==> src/rtl/linear_array_scan_ctrl.sv <==
// Linear image-sensor scan controller: SI pulse, N_PIXELS ADC conversions, optional integration wait.
// Define DISCARD_FIRST_FRAME_EN to suppress reporting of the first frame after leaving IDLE.
module linear_array_scan_ctrl #(
  parameter int unsigned N_PIXELS = 128,
  parameter int unsigned INTEG_W  = 16
) (
  input  logic               sensor_clk,
  input  logic               reset_n,
  input  logic               enable,
  input  logic [INTEG_W-1:0] integ_extra,
  output logic               si_out,
  output logic               adc_conv,
  output logic [6:0]         pixel_idx,
  output logic               pixel_valid,
  output logic               frame_done,
  output logic               busy,
  output logic [15:0]        frame_cnt
);

  typedef enum logic [1:0] {IDLE, SI, READ, WAIT} state_t;

  localparam logic [6:0] LAST = 7'(N_PIXELS - 1);

  state_t             state, state_n;
  logic [INTEG_W-1:0] wait_cnt, wait_cnt_n;
  logic [6:0]         idx_n;
  logic               last_pix;
  logic               discard;
  logic               cnt_inc;

  assign last_pix = (state == READ) && (pixel_idx == LAST);

`ifdef DISCARD_FIRST_FRAME_EN
  // Frame started from IDLE has an undefined integration time; flag it until its last pixel.
  always_ff @(negedge sensor_clk or negedge reset_n) begin
    if (!reset_n) begin
      discard <= 1'b0;
    end else if (state == IDLE && enable) begin
      discard <= 1'b1;
    end else if (last_pix) begin
      discard <= 1'b0;
    end
  end
`else
  assign discard = 1'b0;
`endif

  always_comb begin
    state_n    = state;
    wait_cnt_n = wait_cnt;
    idx_n      = pixel_idx;
    case (state)
      IDLE: begin
        idx_n = '0;
        if (enable) state_n = SI;
      end
      SI: begin
        idx_n      = '0;
        wait_cnt_n = integ_extra;
        state_n    = READ;
      end
      READ: begin
        if (pixel_idx == LAST) begin
          if (wait_cnt != '0) begin
            state_n = WAIT;
          end else begin
            state_n = enable ? SI : IDLE;
            idx_n   = '0;
          end
        end else begin
          idx_n = pixel_idx + 7'd1;
        end
      end
      WAIT: begin
        wait_cnt_n = wait_cnt - INTEG_W'(1);
        if (wait_cnt == INTEG_W'(1)) begin
          state_n = enable ? SI : IDLE;
          idx_n   = '0;
        end
      end
      default: state_n = IDLE;
    endcase
    // Counter steps on the edge entering the last pixel so it moves together with frame_done.
    cnt_inc = (state_n == READ) && (idx_n == LAST) && !discard;
  end

  always_ff @(negedge sensor_clk or negedge reset_n) begin
    if (!reset_n) begin
      state     <= IDLE;
      wait_cnt  <= '0;
      pixel_idx <= '0;
      frame_cnt <= '0;
    end else begin
      state     <= state_n;
      wait_cnt  <= wait_cnt_n;
      pixel_idx <= idx_n;
      if (cnt_inc) frame_cnt <= frame_cnt + 16'd1;
    end
  end

  assign si_out      = (state == SI);
  assign adc_conv    = (state == READ);
  assign pixel_valid = adc_conv && !discard;
  assign frame_done  = last_pix && !discard;
  assign busy        = (state != IDLE);

endmodule
==> config.mk <==
export PLATFORM = asap7
export DESIGN_NAME = linear_array_scan_ctrl
export DESIGN_NICKNAME = d
export VERILOG_FILES = /design/src/rtl/linear_array_scan_ctrl.sv
export SDC_FILE = /design/constraint.sdc
export NUM_CORES = 1
export LEC_CHECK = 0
export ABC_AREA = 1
export ABC_CLOCK_PERIOD_IN_PS = 230
export BUFFER_PORTS_ARGS = -buffer_cell BUFx2_ASAP7_75t_R
export CORE_UTILIZATION = 35
export CORNER = BC
export CTS_CLUSTER_DIAMETER = 8
export DETAILED_ROUTE_END_ITERATION = 8
export GPL_TIMING_DRIVEN = 0
export MAX_ROUTING_LAYER = M5
export PLACE_DENSITY = 0.67
export SYNTH_ARGS = -nofsm -noshare
export SYNTH_HDL_FRONTEND = slang
export SYNTH_SLANG_ARGS = --single-unit
==> constraint.sdc <==
# times in ps, capacitances in fF
create_clock -name sensor_clk -period 230 [get_ports sensor_clk]
set_input_delay 46 -clock sensor_clk [delete_from_list [all_inputs] [get_ports sensor_clk]]
set_output_delay 46 -clock sensor_clk [all_outputs]
set_load 2 [all_outputs]
Yosys cells after proc, flatten, opt, wreduce, memory -nomap -nowiden
Cells that the tools add are included.

Input bits: 19. Flip-flop bits (word level): 41. Word-level logic and storage cells: 32.

Reductions and logical operators: 7. $add $sub $neg: 3. Equal/unequal tests: 7. Mux-type cells: 11.

Operators by type and width (count): $pmux W16 S2 (1); $mux W7 (3); $pmux W7 S3 (1); $add A16 B1 Y16 const B (1); $eq A16 B1 Y1 const B (1); $reduce_bool A16 Y1 (1); $sub A16 B1 Y16 const B (1); $eq A7 B7 Y1 const B (2); $mux W2 (4); $pmux W2 S4 (1); $add A7 B1 Y7 const B (1); $eq A2 B2 Y1 const B (3); $reduce_bool A2 Y1 (2); $eq A2 B1 Y1 const B (1); $logic_and A1 B1 Y1 (2); $logic_not A2 Y1 (1); $reduce_or A2 Y1 (1); $mux W1 (1).

Longest topological paths before layout
Gate-level depths: netlist of run 1.

Depth after elaboration: 6. Mapped depth: 13. Gate-level depth less buffers: 13.

==> results by group, run 1 <==
Status
  – Status: finished, violations left
  – Failing checks: setup timing

Detailed routing
  – Via density: roughly 5.7
  – Iter 0 DRT Violations: 57
  – M2 wire length: 358 um
  – WL M3: 534 um
  – Drt first pass iters: 3
  – Final wirelength: 1035 um
  – ANT nets after route: 0
  – Via Count: 3,707
  – WL per Instance: 1.592 um
  – Wire length on M4: 101 um
  – Remaining DRCs: 0

Floorplan
  – # rows: 40
  – I/O pin count: 47
  – DIE AREA: 167.0 um2
  – Core region area: 117.2 um2
  – Die Wd: 12.92 um
  – Die height: 12.92 um
  – Initial Utilization: 0.3563

Cells and area
  – Final Instance Area: around 67 um2
  – Register area: 15.54 um2
  – Nets: approximately 590
  – Share of layout cells above drive strength 1: 0.4754
  – Area occupied by multi-input gates: 25.00 um2
  – Fill count: ~570
  – Synth-to-Final Area Change: 60.49%
  – Antenna cell count: 0
  – Final core occ: 0.5719

Power
  – Combinational share of power: 0.591
  – Peak supply drop: between 10 and 15 mV
  – Clk pwr share: 0.171
  – Part of the power in registers: 0.238
  – Switching Fraction: 0.4281
  – Pleak: 46.73 nW
  – Final total power: 1.585 mW
  – Sw Pwr: 678.7 uW
  – P per Cell Area: 23,650 mW/mm2
  – Power Internal: 906.7 uW

Timing
  – # setup viols final: between 40 and 50
  – Clock skew: 4.286 ps
  – Slew Viols, Final: 0
  – Worst rel slew slack: 0.5445
  – Final WS setup: -110.2 ps
  – RSZ-0062 raised after global routing: true
  – Slew of the pin with the lowest slew margin: around 150 ps
  – Final Hold Fails: 0

Clock network
  – Root buffer cell: BUFx4
  – CTS HTree Levels: 2
  – Clock Latency Late Sink: 54 ps
  – CTS tree: built
  – CTS Buf Count: 5
  – Clock Pin Slew Worst Setup and Hold Paths: between 10 and 15 ps
  – Max Root-Sink Buffers: 2
  – Num Clock Sinks: 41

Setup path
  – Critical-path top delay cell: DFFASRHQNx1
  – Max incr delay on CP: between 40 and 50 ps
  – Critical Path Source Type: register
  – Endpoint type of the worst setup path: output pin
  – CP cell instances: NOR2x2 > NAND2x2 > NOR2x2 > NAND2x2 > NOR2x2 > BUFx3
  – Most used cell, CP: NOR2x2
  – FF-to-FF path depth: 14
  – Crit Path Class: register to output pin
  – Worst Path Max Fanout: 2
  – Worst Path Arrival: ~290 ps
  – Data required time at the worst endpoint: 184 ps

Worst hold path
  – Worst hold path type: register to register
  – Worst Hold Depth: 2

Logic synthesis
  – Mapped Cells: approximately 320
  – Mean Syn Cell Area: about 0.13 um2
  – Cell variety after synth: 25
  – Synth Register Bits: 41
  – Synthesized area: 41.77 um2
  – Post-synthesis sequential area ratio: 0.3721
  – Synth Warn #: 1

Global routing
  – First-pass GRT wire length: ~1600 um
  – Tot GR Track Use: 0.09763
  – Largest net degree at the start of global routing: 42
  – Vias in the first global route: 3,749
  – Total grt overflow: 0

Run
  – Maximum capacitance violations: 0

Placement
  – Detailed placement HPWL: 591 um
  – PortBufs: 46
  – Placed inst area: 49.82 um2
  – Routability cong.: 0.5531
## Yosys cell counts, drive strengths merged
master     number  area, um2
INV            71      3.120
NAND2          49      4.695
OA21            9     0.9185
OR2             1    0.08748
AO221           9      1.312
AND2            9     0.7873
DFFASRHQN      41      15.54
AND3            5     0.4374
NAND3           4     0.6415
NOR2           38      3.674
OR4             2     0.2041
XNOR2           2     0.3208
TIEHI           1    0.04374
BUF             8     0.6853
OAI21          10      1.166
AOI21          24      2.799
AO22            7     0.9185
XOR2            7      1.123
NOR3           14      2.245
AO21           12      1.050
## cell families (layout without fill, tap and decap cells)
| group | Yosys count | in the layout | synth area share |
|---|---|---|---|
| flip-flops | 41 | 41 | 0.3721 |
| XOR/XNOR | 9 | 9 | 0.03455 |
| AND/OR/NAND/NOR | 122 | 122 | 0.3058 |
| AO/OA/AOI/OAI | 71 | 71 | 0.1955 |
| buffers and inverters | 79 | 286 | 0.09110 |
| other | 1 | 41 | 0.001047 |
## metrics by stage
step	worst slack, ps	hold slack, ps	std cells	TNS, ps
6_report	-110.2	51.33	650	-2373
5_1_grt	-115.9	52.03	650	-2620
4_1_cts	-110.2	39.63	623	-2219
3_5_place_dp	-93.59	39.51	489	-1943
3_3_place_gp	-91.75	39.21	489	-1910
2_1_floorplan	-68.15	38.08	363	-1218
## critical path: cells and delay by family (launching register included)
kind / cells / cell delay (ps)
buf+inv: 1 / 15
flops: 1 / 48
simple gates: 5 / 60
## cells in the final DEF, fill, tap and decap left out, types with 8 or more instances in the layout
master,instances
AOI21x1,24
NOR3x2,8
AO221x1,9
DFFASRHQNx1,41
OAI21x1,10
AND2x2,8
BUFx2,18
INVx2,18
NOR2x1,20
BUFx6f,20
NOR2x2,18
TIEHIx1,41
NAND2x1,28
BUFx3,124
OA21x2,9
AO21x1,12
INVx1,90
NAND2x2,21
## cell type report
cell class / instances / share of cell area
Clock inverter: 44 / 0.02958
Clock buffer: 5 / 0.007612
Tie cell: 41 / 0.02675
Tap cell: 80 / 0.03480
Buffer: 7 / 0.01936
Multi-Input combinational cell: 202 / 0.3730
Sequential cell: 41 / 0.2318
Inverter: 70 / 0.05198
Timing Repair Buffer: 160 / 0.2251
## per-layer routing
metal | track usage | up-vias | part of all wire
M7 | - | - | 0
M6 | - | 0 | 0
M5 | 0.02733 | 0 | 0.039
M4 | 0.02501 | 52 | 0.098
M3 | 0.1602 | 192 | 0.52
M2 | 0.1522 | 2009 | 0.35
M1 | - | 1454 | -
## path summary, 6_finish.rpt
check,startpoint,end,slack (ps)
worst max-delay path,pixel_idx[0],frame_done,-110
worst min-delay path,frame_cnt[14],frame_cnt[14],51
worst max register to register,pixel_idx[0],frame_cnt[9],-40
worst min register to register,frame_cnt[14],frame_cnt[14],51
max in group asynchronous,reset_n,frame_cnt[6],64
min in group asynchronous,reset_n,wait_cnt[4],132
## sequential cells by signal (all words and copies together) (netlist names)
register / count
state: 2
pixel_idx: 7
wait_cnt: 16
frame_cnt: 16
## power by group through the flow
| stage | logic [mW] | clock network (mW) | registers (mW) |
|---|---|---|---|
| 6_report | 0.937 | 0.271 | 0.378 |
| 5_1_grt | 0.972 | 0.300 | 0.382 |
| 4_1_cts | 0.864 | 0.274 | 0.379 |
| 3_5_place_dp | 0.605 | 0.0545 | 0.405 |
| 3_3_place_gp | 0.600 | 0.0545 | 0.402 |
| 2_1_floorplan | 0.527 | 0.0545 | 0.396 |
## repair_timing
item / CTS / global route
cloned: 3 / 0
gates resized for setup: 102 / 21
endpoints found under the hold margin: 0 / 0
pin swaps: 31 / 32
setup endpoints to repair: 45 / 48
hold buffers: 0 / 0
setup buffers: 84 / 34
Power figures use the tool's default switching activity.
==> run 2: changes to the inputs <==
Settings changed: ABC_AREA 1 to unset.
==> results by group, run 2 <==
Cells and area
  – Fill count: 574 (+1.4%)
  – Antenna cell count: 0 (unchanged)
  – Share of layout cells above drive strength 1: 0.4360 (-0.03944)
  – Synth-to-Final Area Change: 47.33%
  – Leading cell type in the layout, fill and taps excluded: BUFx3
  – Nets: 518 (-12%)
  – Top flop regs: frame_cnt: 16 flops, wait_cnt: 16 flops, pixel_idx: 7 flops
  – Commonest cells after routing, fill and taps aside: BUFx3, INVx1, DFFASRHQNx1, TIEHIx1

Power
  – P per Cell Area: 25,040 mW/mm2 (+5.9%)
  – Final total power: 1.460 mW (-7.9%)
  – Peak supply drop: 6.086 mV (-52%)
  – Pleak: 40.65 nW (-13%)

Detailed routing
  – Iter 0 DRT Violations: 51 (-11%)
  – Remaining DRCs: 0 (unchanged)
  – WL per Instance: 1.701 um (+6.8%)
  – Drt first pass iters: 4 (+1)
  – Via density: 6.126 (+7.4%)
  – Final wirelength: 983 um (-5.0%)
  – Via Count: 3,541 (-4.5%)
  – ANT nets after route: 0 (unchanged)

Global routing
  – Largest net degree at the start of global routing: 42 (unchanged)
  – First-pass GRT wire length: 1578 um (-4.3%)
  – Vias in the first global route: 3,508 (-6.4%)
  – Tot GR Track Use: 0.09668 (-0.0009446)
  – Total grt overflow: 0 (unchanged)

Clock network
  – Clock Pin Slew Worst Setup and Hold Paths: 11 ps (about the same)
  – Clock Latency Late Sink: 53 ps (about the same)
  – Root buffer cell: BUFx2
  – Max Root-Sink Buffers: 2 (unchanged)
  – CTS tree: built
  – CTS Buf Count: 5 (unchanged)
  – CTS HTree Levels: 2 (unchanged)
  – Num Clock Sinks: 41 (unchanged)

Logic synthesis
  – Synth top cells by count: INVx1, DFFASRHQNx1, AO21x1
  – Post-synth top flop: DFFASRHQNx1
  – Post-synthesis xor/xnor area fraction: 0.07587 (+0.04132)
  – Post-synthesis async set-or-reset flop share: 1.000 (unchanged)
  – Cell types occupying the most area after synthesis: DFFASRHQNx1, AO21x1, INVx1
  – Top-area cell type share of the netlist area: 0.3926 (+0.02056)
  – Synth Warn #: 1 (unchanged)
  – Post-synthesis sequential area ratio: 0.3926 (+0.02056)
  – Largest family of logic cells by synthesized area: compound AO/OA/AOI/OAI gates
  – Mean Syn Cell Area: 0.1365 um2 (+5.5%)
  – Cell variety after synth: 38 (+52%)
  – Post-synthesis simple-gate area fraction: 0.2155 (-0.09029)
  – Adder-Cell Fraction of Synth Area: 0 (unchanged)
  – Compound-gate portion of the synthesized area: 0.2269 (+0.03143)
  – Mapped Cells: 290 (-10%)
  – Cell with the most instances after synthesis: INVx1
  – Synth Register Bits: 41 (unchanged)
  – Synthesized area: 39.59 um2 (-5.2%)
  – Post-synth top area cell: DFFASRHQNx1

Placement
  – Routability cong.: 0.6165 (+11%)
  – Detailed placement HPWL: 627.4 um (+6.2%)
  – PortBufs: 46 (unchanged)

Timing
  – Hold_ws: 50.78 ps (-0.5531 ps)
  – Slew of the pin with the lowest slew margin: 143.6 ps (-2.121 ps)
  – Slew Viols, Final: 0 (unchanged)
  – # setup viols final: 44 (unchanged)
  – Final WS setup: -114.2 ps (-4.032 ps)
  – Clock skew: 6.966 ps (+2.680 ps)
  – Worst rel slew slack: 0.5512 (+0.006630)
  – RSZ-0062 raised after global routing: true
  – Final Hold Fails: 0 (unchanged)

Status
  – Status: finished, violations left
  – Failing checks: setup timing

Setup path
  – Endpoint type of the worst setup path: output pin
  – Data required time at the worst endpoint: 184 ps (about the same)
  – Critical-path top delay cell: DFFASRHQNx1
  – Crit Path Class: register to output pin
  – Worst Path Max Fanout: 2 (unchanged)
  – Worst Path Arrival: 298 ps (+4 ps)
  – CP delay by family, top: simple AND/OR/NAND/NOR gates
  – Critical Path Source Type: register
  – Max incr delay on CP: 44 ps (-5 ps)
  – CP bufs+invs: 1 (unchanged)
  – CP cell instances: OR5x2 > NOR3x1 > AND2x2 > BUFx3

Worst hold path
  – Worst hold path type: register to register

Floorplan
  – I/O pin count: 47 (unchanged)
  – Core region area: 111.5 um2 (-4.9%)
  – Initial Utilization: 0.3552 (-0.001165)
  – Die Wd: 12.63 um (-2.2%)
  – # rows: 39 (-2.5%)
  – DIE AREA: 159.6 um2 (-4.4%)
  – Die height: 12.63 um (-2.2%)

Run
  – Maximum capacitance violations: 0 (unchanged)
[run 2: tightest hold or removal path, cell delays in order (launching register included)]
cell	delay, ps
DFFASRHQNx1	41
OR4x1	16
XNOR2x1	7
[run 2: power breakdown]
part / leakage (nW) / switching (mW) / total [mW] / internal [mW]
combinational: 34.4 / 0.346 / 0.749 / 0.403
clock: 1.26 / 0.178 / 0.287 / 0.109
sequential: 4.96 / 0.0793 / 0.424 / 0.345
total: 40.7 / 0.603 / 1.46 / 0.858
[run 2: what timing repair did]
action	in CTS	in global routing
hold buffers	0	0
gates resized for setup	63	9
gates cloned	1	0
setup buffers	59	19
pin swaps	8	11
endpoints found under the setup margin	45	45
[run 2: per-stage QoR]
step	setup slack, ps	utilization	cell area, um2	std cells	TNS [ps]
4_1_cts	-115.4	0.5075	56.56	561	-2831
3_5_place_dp	-116.0	0.4239	47.24	454	-2200
6_report	-114.2	0.5233	58.32	578	-3084
3_3_place_gp	-114.6	0.4239	47.24	454	-2179
5_1_grt	-122.6	0.5233	58.32	578	-3320
2_1_floorplan	-90.78	-	41.61	330	-1513
[run 2: final timing paths]
path / startpoint / to / slack [ps] / cells after the start
setup / recovery: pixel_idx[4] / frame_done / -114 / 4
hold / removal: frame_cnt[8] / frame_cnt[9] / 51 / 2
setup reg to reg: pixel_idx[1] / frame_cnt[1] / -85 / 10
hold reg to reg: frame_cnt[8] / frame_cnt[9] / 51 / 2
max in group asynchronous: reset_n / wait_cnt[0] / 63 / 1
min in group asynchronous: reset_n / frame_cnt[3] / 131 / 1
[run 2: layer usage]
layer / wire (um) / track usage / share of wire
M5: 32 / 0.02650 / 0.033
M2: 363 / 0.1554 / 0.37
M3: 505 / 0.1573 / 0.51
M7: 0 / - / 0
M6: 0 / - / 0
M4: 82 / 0.02195 / 0.083
[run 2: area by class of cell]
cell class / count / area (um2) / area share
repair buffers: 124 / 11.28 / 0.1935
clock inverters: 43 / 2.187 / 0.03750
inverters: 50 / 2.493 / 0.04275
clock buffers: 6 / 0.5978 / 0.01025
plain buffers: 12 / 1.341 / 0.02300
tie cells: 41 / 1.793 / 0.03075
well taps: 78 / 2.274 / 0.03900
multi-input cells: 183 / 20.81 / 0.3568
flip-flops and latches: 41 / 15.54 / 0.2665
[run 2: cell families (layout without fill, tap and decap cells)]
| kind of cell | count (synthesis) | count (layout) |
|---|---|---|
| AND/OR/NAND/NOR | 86 | 86 |
| other | 1 | 41 |
| buffers and inverters | 65 | 235 |
| flip-flops | 41 | 41 |
| AO/OA/AOI/OAI | 79 | 79 |
| XOR/XNOR | 18 | 18 |
==> run 3: changes to the inputs <==
--- a/config.mk
+++ b/config.mk
@@ -16,2 +16,3 @@
 export PLACE_DENSITY = 0.67
+export SLEW_MARGIN = 40
 export SYNTH_ARGS = -nofsm -noshare
==> constraint.sdc (replaced) <==
# times in ps, capacitances in fF
create_clock -name sensor_clk -period 230 [get_ports sensor_clk]
set_input_delay 34.5 -clock sensor_clk [delete_from_list [all_inputs] [get_ports sensor_clk]]
set_output_delay 34.5 -clock sensor_clk [all_outputs]
set_load 2 [all_outputs]
==> results by group, run 3 (same netlist as run 2, synthesis figures left out) <==
Timing
  – Slew of the pin with the lowest slew margin: 140.2 ps (-3.475 ps)
  – Worst rel slew slack: 0.5620 (+0.01086)
  – Slew Viols, Final: 0 (unchanged)
  – # setup viols final: 45 (+2.3%)
  – Hold_ws: 50.96 ps (+0.1801 ps)
  – RSZ-0062 raised after global routing: true
  – Final WS setup: -101.6 ps (+12.66 ps)
  – Setup TNS: -2702 ps (+382.1 ps)
  – Clock skew: 5.640 ps (-1.326 ps)
  – Final Hold Fails: 0 (unchanged)

Detailed routing
  – Final wirelength: 996 um (+1.3%)
  – Remaining DRCs: 0 (unchanged)
  – Drt first pass iters: 4 (unchanged)
  – Via density: 6.140 (+0.22%)
  – ANT nets after route: 0 (unchanged)
  – Iter 0 DRT Violations: 38 (-25%)
  – WL per Instance: 1.717 um (+0.97%)
  – Via Count: 3,561 (+0.56%)

Setup path
  – Crit Reg-Reg Endpoint: frame_cnt[14]
  – Worst setup path startpoint: pixel_idx[4]
  – Critical Path Source Type: register
  – Worst Path Arrival: 297 ps (about the same)
  – Worst Path Max Fanout: 2 (unchanged)
  – R2r setup slk: -87 ps (-2 ps)
  – R2R Path Start: pixel_idx[4]
  – Data required time at the worst endpoint: 196 ps (+12 ps)
  – FF-to-FF path depth: 10 (unchanged)
  – Crit Path Class: register to output pin
  – Endpoint type of the worst setup path: output pin

Global routing
  – Vias in the first global route: 3,507 (-0.029%)
  – First-pass GRT wire length: 1588 um (+0.63%)
  – Total grt overflow: 0 (unchanged)
  – Tot GR Track Use: 0.09757 (+0.0008841)
  – Largest net degree at the start of global routing: 42 (unchanged)

Worst hold path
  – Endpoint, Worst Hold: wait_cnt[0]
  – Hold Path Origin: wait_cnt[0]
  – Worst Hold Depth: 2 (unchanged)
  – Worst hold path type: register to register

Power
  – Peak supply drop: 7.153 mV (+18%)
  – Final total power: 1.480 mW (+1.4%)
  – P per Cell Area: 25,290 mW/mm2 (+1.0%)
  – Pleak: 41.49 nW (+2.1%)

Floorplan
  – DIE AREA: 159.6 um2 (unchanged)
  – Die height: 12.63 um (unchanged)
  – Die Wd: 12.63 um (unchanged)
  – # rows: 39 (unchanged)
  – I/O pin count: 47 (unchanged)
  – Initial Utilization: 0.3552 (unchanged)
  – Core region area: 111.5 um2 (unchanged)

Clock network
  – Clock Pin Slew Worst Setup and Hold Paths: 11 ps (about the same)
  – Num Clock Sinks: 41 (unchanged)
  – CTS HTree Levels: 2 (unchanged)
  – Max Root-Sink Buffers: 2 (unchanged)
  – CTS tree: built
  – Number of hold buffers added after CTS: 0 (unchanged)
  – Root buffer cell: BUFx2
  – Clock Latency Late Sink: 51 ps (-2 ps)
  – CTS Buf Count: 5 (unchanged)

Placement
  – Detailed placement HPWL: 628.4 um (+0.16%)
  – Routability cong.: 0.6091 (-1.2%)
  – PortBufs: 46 (unchanged)

Status
  – Status: finished, violations left
  – Failing checks: setup timing

Run
  – Maximum capacitance violations: 0 (unchanged)

Cells and area
  – Final core occ: 0.5250 (+0.001701)
  – Share of layout cells above drive strength 1: 0.4343 (-0.001737)
  – Synth-to-Final Area Change: 47.81%
  – Top flop regs: frame_cnt: 16 flops, wait_cnt: 16 flops, pixel_idx: 7 flops
  – Nets: 520 (+0.39%)
  – Leading cell type in the layout, fill and taps excluded: BUFx3
  – Antenna cell count: 0 (unchanged)
  – Commonest cells after routing, fill and taps aside: BUFx3, INVx1, DFFASRHQNx1, TIEHIx1
run 3: cell types whose count changed in the layout (fill, tap and decap cells not counted), sizes merged:
cell | before | now
BUF | 142 | 145
CKINVDC | 1 | 0
run 3: cell type report:
class	instances	area [um2]
tie	41	1.793
clock buffer	7	1.035
inverter	50	2.479
tap	78	2.274
fill	551	52.94
clock inverter	42	1.837
buffer	12	1.341
sequential	41	15.54
timing repair buffer	126	11.40
multi-input combinational	183	20.81
run 3: timing repair:
action	4_1_cts	5_1_grt
gates resized for setup	63	8
hold endpoints to repair	0	0
setup buffers	61	20
setup endpoints to repair	45	47
pin swaps	15	13
cloned	1	0
run 3: per-stage QoR:
stage	worst slack (ps)	instances	instance area, um2
after global placement	-101.3	454	47.21
after global routing	-108.3	580	58.51
after CTS	-101.7	563	56.95
after detailed placement	-103.6	454	47.21
after floorplan	-79.28	330	41.58
final	-101.6	580	58.51
run 3: worst max path at each step:
stage,to,slack [ps]
after floorplan,frame_cnt[14],-79
after global placement,frame_cnt[14],-101
after detailed placement,frame_cnt[14],-104
after CTS,frame_done,-102
after global routing,frame_done,-108
final,frame_done,-102
run 3: report_power, final:
part	leakage, nW	total, mW	internal (mW)	switching [mW]
clock	1.59	0.330	0.160	0.170
combinational	34.9	0.723	0.387	0.336
sequential	4.96	0.426	0.345	0.0812
run 3: worst max-delay path, stage by stage (launching register included):
cell and delay [ps]:
DFFASRHQNx1 43, OR5x2 44, NOR3x1 13, AND2x2 17, BUFx3 13
run 3: layer usage:
layer,vias to the layer above,global-route usage,wire length [um]
M1,1374,-,-
M2,1935,0.1622,369
M3,209,0.1552,503
M4,43,0.02072,88
M5,0,0.02701,34
M6,0,-,0
M7,-,-,0
